==> config.mk <==
export PLATFORM = asap7
export DESIGN_NAME = fixed_to_float_conv
export DESIGN_NICKNAME = d
export VERILOG_FILES = /design/src/rtl/fixed_to_float_conv.sv
export SDC_FILE = /design/constraint.sdc
export NUM_CORES = 1
export LEC_CHECK = 0
export BUFFER_PORTS_ARGS = -buffer_cell BUFx4_ASAP7_75t_R
export CAP_MARGIN = 20
export CORE_MARGIN = 0.5
export CORE_UTILIZATION = 50
export CORNER = TC
export DETAILED_ROUTE_END_ITERATION = 10
export MAX_ROUTING_LAYER = M5
export PLACE_DENSITY = 0.73
export SETUP_SLACK_MARGIN = 40.0
export SYNTH_ARGS = -nofsm -noshare
export SYNTH_HDL_FRONTEND = slang
export SYNTH_SLANG_ARGS = --single-unit
==> constraint.sdc <==
# times in ps, capacitances in fF
create_clock -name clk -period 410 [get_ports clk]
set_clock_uncertainty 5 [all_clocks]
set_input_delay 61.5 -clock clk [delete_from_list [all_inputs] [get_ports clk]]
set_output_delay 61.5 -clock clk [all_outputs]
set_load 3 [all_outputs]
==> src/rtl/fixed_to_float_conv.sv <==
// -----------------------------------------------------------------------------
// fixed_to_float_conv
//
// Converts an unsigned 8.8 fixed-point operand (IIIIIIII.FFFFFFFF) into an
// IEEE 754 binary16 value (SEEEEEFFFFFFFFFF, bias 15) so fixed-point operands
// can enter the float multiplier datapath. Normalisation is iterative: the
// mantissa is shifted left one bit per clock until its MSB is set. Because the
// input is unsigned and at most 16 bits wide, the sign is always 0. The output
// can never overflow and can never be subnormal.
//
// Parameters
//   ROUND_NEAREST  1: round-to-nearest-even on the dropped bits, 0: truncate
//
// Ports
//   clk        in   1   clock, rising edge
//   rst_n      in   1   asynchronous reset, active low
//   in_valid   in   1   in_data is valid
//   in_ready   out  1   converter can accept an operand (idle)
//   in_data    in   16  unsigned 8.8 fixed-point operand
//   out_valid  out  1   result and inexact are valid
//   out_ready  in   1   consumer accepts the result
//   result     out  16  binary16 value
//   inexact    out  1   nonzero bits were dropped (evaluated before rounding)
// -----------------------------------------------------------------------------
module fixed_to_float_conv #(
    parameter bit ROUND_NEAREST = 1'b1
) (
    input  logic        clk,
    input  logic        rst_n,
    input  logic        in_valid,
    output logic        in_ready,
    input  logic [15:0] in_data,
    output logic        out_valid,
    input  logic        out_ready,
    output logic [15:0] result,
    output logic        inexact
);

    typedef enum logic [1:0] {
        IDLE = 2'd0,
        NORM = 2'd1,
        DONE = 2'd2
    } state_t;

    // An operand whose MSB already sits in bit 15 has value 2^7 * 1.f,
    // which gives a biased exponent of 7 + 15 = 22.
    localparam logic [4:0] EXP_START = 5'd22;

    state_t      state;
    state_t      state_next;
    logic [15:0] mant;
    logic [15:0] mant_next;
    logic [4:0]  exponent;
    logic [4:0]  exponent_next;
    logic [15:0] result_reg;
    logic [15:0] result_next;
    logic        inexact_reg;
    logic        inexact_next;

    logic [9:0]  frac_trunc;
    logic        guard;
    logic        sticky;
    logic        round_up;
    logic [10:0] frac_sum;
    logic [4:0]  exponent_rounded;
    logic [15:0] packed_result;

    // Field extraction from the normalised mantissa. Bit 15 is the hidden
    // leading one, the next ten bits are the stored fraction, and the
    // remaining five bits are what gets dropped.
    assign frac_trunc = mant[14:5];
    assign guard      = mant[4];
    assign sticky     = |mant[3:0];

    // A fraction of all ones that rounds up carries into the exponent. The
    // fraction field then wraps to zero, which is the correct encoding of
    // the next power of two.
    assign round_up         = ROUND_NEAREST ? (guard && (sticky || frac_trunc[0])) : 1'b0;
    assign frac_sum         = {1'b0, frac_trunc} + {10'd0, round_up};
    assign exponent_rounded = exponent + {4'd0, frac_sum[10]};
    assign packed_result    = {1'b0, exponent_rounded, frac_sum[9:0]};

    // The handshake flags depend on the state alone, so there is never a
    // combinational path from in_valid/out_ready to in_ready/out_valid.
    assign in_ready  = (state == IDLE);
    assign out_valid = (state == DONE);
    assign result    = result_reg;
    assign inexact   = inexact_reg;

    // State register. Reset abandons any conversion in flight.
    always_ff @(posedge clk or negedge rst_n) begin
        if (!rst_n) begin
            state <= IDLE;
        end else begin
            state <= state_next;
        end
    end

    // Datapath registers. The result registers are only loaded when a
    // conversion finishes, so they stay stable throughout backpressure.
    always_ff @(posedge clk or negedge rst_n) begin
        if (!rst_n) begin
            mant        <= 16'h0000;
            exponent    <= 5'd0;
            result_reg  <= 16'h0000;
            inexact_reg <= 1'b0;
        end else begin
            mant        <= mant_next;
            exponent    <= exponent_next;
            result_reg  <= result_next;
            inexact_reg <= inexact_next;
        end
    end

    // Next-state and datapath control. Inputs are only looked at while idle.
    // A zero operand takes one pass through NORM so that its latency matches
    // that of an already-normalised operand, and it never enters the shift
    // loop, which would otherwise never terminate.
    always_comb begin
        state_next    = state;
        mant_next     = mant;
        exponent_next = exponent;
        result_next   = result_reg;
        inexact_next  = inexact_reg;

        case (state)
            IDLE: begin
                if (in_valid) begin
                    mant_next     = in_data;
                    exponent_next = EXP_START;
                    state_next    = NORM;
                end
            end

            NORM: begin
                if (mant == 16'h0000) begin
                    result_next  = 16'h0000;
                    inexact_next = 1'b0;
                    state_next   = DONE;
                end else if (mant[15]) begin
                    result_next  = packed_result;
                    inexact_next = guard | sticky;
                    state_next   = DONE;
                end else begin
                    // At most 15 shifts are needed, so the exponent stays >= 7.
                    mant_next     = {mant[14:0], 1'b0};
                    exponent_next = exponent - 5'd1;
                end
            end

            DONE: begin
                if (out_ready) begin
                    state_next = IDLE;
                end
            end

            default: begin
                state_next = IDLE;
            end
        endcase
    end

endmodule

==> run_results.csv <==
group,metric,value,unit
run_status,status,"complete, no violations",
cts,post-cts-setup-buffers,0,
floorplan,ios,39,
critical_path,end_kind,"register",
grt,grt_use_total,11.7,%
placed_design,place_area,38.7,sq um
floorplan,die_w,9.05,um
floorplan,chipHeight,9.05,um
power,p_leak,27.6,nW
drt,first_pass_iters,3,
drt,drc,0,
critical_path,rr_worst_depth,5,
cts,cts.sinks,39,
drt,wl_per_cell,1.48,um
cts,h-tree-depth,2,
layout,finalNonFillerCells,374,
critical_path,rr_endpoint,"result[14]$_DFFE_PN0P_",
critical_path,crit_arrival,365,ps
layout,layout.nets,335,
critical_path,start_kind,"register",
grt,grt_pass1_vias,2093,
power,combPwrFrac,51.7,%
timing,tns,0,ps
yosys,synth_seq_cells,39,
floorplan,initial_core_util,51.8,%
layout,final_cell_mix,"DFFASRHQNx1 (39), TIEHIx1 (39), INVx1 (38)",
grt,grt-ovfl-total,0,
timing,fin_crit_sh,81.5,%
yosys,seq_area_frac_synth,45.6,%
cts,cts_tree,"done",
timing,setup_slack,75.8,ps
power,p_switching,0.241,mW
drt,drtAntennaViolNets,0,
floorplan,num_rows,29,
layout,num_antenna_cells,0,
grt,grt_max_degree,40,
power,seqPwrFrac,36.7,%
timing,tightest_slew,113,ps
cts,hold_buffers,0,
placed_design,gp_congestion,0.529,
cts,postCtsResizedCells,0,
grt,grt_first_pass_wirelength,909,um
layout,design_area,39.5,sq um
placed_design,numPortBuffers,37,
timing,finalSetupViolCount,0,
placed_design,place_hpwl,415,um
layout,largest_reg_flops,16,
power,power,0.596,mW
yosys,synth_area,32.4,sq um
power,power_switching_share,40.5,%
placed_design,pre_cts_ws,80.3,ps
floorplan,die_area,81.9,sq um
critical_path,r2r_slack,76,ps
placed_design,place_inst,366,
drt,viasPerCell,6.19,
timing,slew_viol_final,0,
drt,drt_wl_total,555,um
cts,clk_pin_slew,37,ps
power,internal-power,0.355,mW
critical_path,path_max_fanout,7,
timing,fin_crit,334,ps
flow_run,maxCapViolCount,0,
cts,clock_path_buffers,2,
power,power_density,15100,nW/um^2
worst_hold_path,hold_path.class,"input port to async pin",
layout,layout-drive-gt1-share,26.9,%
critical_path,crit_type,"register to register",
yosys,syn_inst,243,
timing,slew_headroom,64.7,%
drt,initialDrtViolationCount,68,
drt,via_count,2314,
power,p_clk_share,11.6,%
floorplan,core,62.6,sq um
yosys,yosys_warnings,1,
power,ir_drop,0.00313,V
timing,max_freq,2990,MHz
critical_path,r2r-start,"mant[7]$_DFFE_PN0P_",
cts,cts_root_buf,"BUFx2",
cts,numCtsBuffers,5,
cts,worst_skew_pair.late_latency,54,ps
yosys,syn_area_per_cell,0.133,sq um
timing,finalHoldViolCount,0,
timing,rsz0062_at_grt,"no",
layout,fin_util,63.2,%
critical_path,required,441,ps
timing,hold_slack,11.8,ps
yosys,synth_cell_type_count,28,
layout,area_growth,22.1,%
-- Yosys cell counts (all sizes together) --
master	n	share of area, %
AND2	18	4.9
AND3	18	4.9
AND4	5	1.6
AO21	37	10
AO32	7	2.5
AOI21	5	1.8
BUF	13	3.3
DFFASRHQN	39	46
INV	38	5.1
NAND2	11	3.0
NOR2	7	1.9
OA21	4	1.3
OA211	1	0.36
OAI21	9	3.2
OR2	4	1.2
OR3	12	3.3
OR4	2	0.63
OR5	2	0.72
TIEHI	1	0.14
TIELO	1	0.14
XNOR2	7	3.5
XOR2	2	0.99
-- critical path, cell delays in order, from the launching register on --
cell         delay, ps
DFFASRHQNx1         87
OR5x1               71
OR3x2               52
OR4x1               42
XOR2x2              35
AO32x1              23
-- power groups by stage --
stage | Clock, mW | Sequential (mW) | Combinational [mW]
5_1_grt | 0.0727 | 0.222 | 0.323
2_1_floorplan | 0 | 0.211 | 0.255
6_report | 0.0688 | 0.219 | 0.308
3_5_place_dp | 0 | 0.223 | 0.308
4_1_cts | 0.0697 | 0.219 | 0.308
3_3_place_gp | 0 | 0.222 | 0.306
-- logic make-up after synthesis --
kind of cell              count (synthesis)  synth area share, %
buffers and inverters                    51                 8.42
xor gates and xnor gates                  9                 4.50
and+or+nand+nor                          79                 22.0
other                                     2                0.270
AOI/OAI and AO/OA                        63                 19.2
DFF                                      39                 45.6
-- area by class of cell --
class / count / area (sq um)
Tap cell: 58 / 1.69
Fill cell: 389 / 23.0
Inverter: 38 / 1.66
Tie cell: 40 / 1.75
Multi-Input combinational cell: 151 / 14.8
Timing Repair Buffer: 40 / 4.04
Clock buffer: 7 / 0.744
Clock inverter: 1 / 0.0729
Sequential cell: 39 / 14.8
-- how the worst max path moves through the flow --
stage                         startpoint                      to  slack [ps]  depth (start not counted)
finish               mant[7]$_DFFE_PN0P_  result[14]$_DFFE_PN0P_          76                          5
global route        mant[15]$_DFFE_PN0P_     mant[6]$_DFFE_PN0P_          66                          5
CTS                  mant[7]$_DFFE_PN0P_  result[14]$_DFFE_PN0P_          75                          5
detailed placement   mant[7]$_DFFE_PN0P_  result[14]$_DFFE_PN0P_          80                          5
global placement     mant[7]$_DFFE_PN0P_  result[14]$_DFFE_PN0P_          83                          5
floorplan            mant[4]$_DFFE_PN0P_  result[14]$_DFFE_PN0P_          99                          6
-- layer usage --
metal	wire length, um	share of wire, %	global-route usage, %
M7	0	0	-
M6	0	0	-
M5	18	3.2	2.81
M4	42	7.6	2.07
M3	277	50	18.2
M2	216	39	21.1
Power figures use the tool's default switching activity.
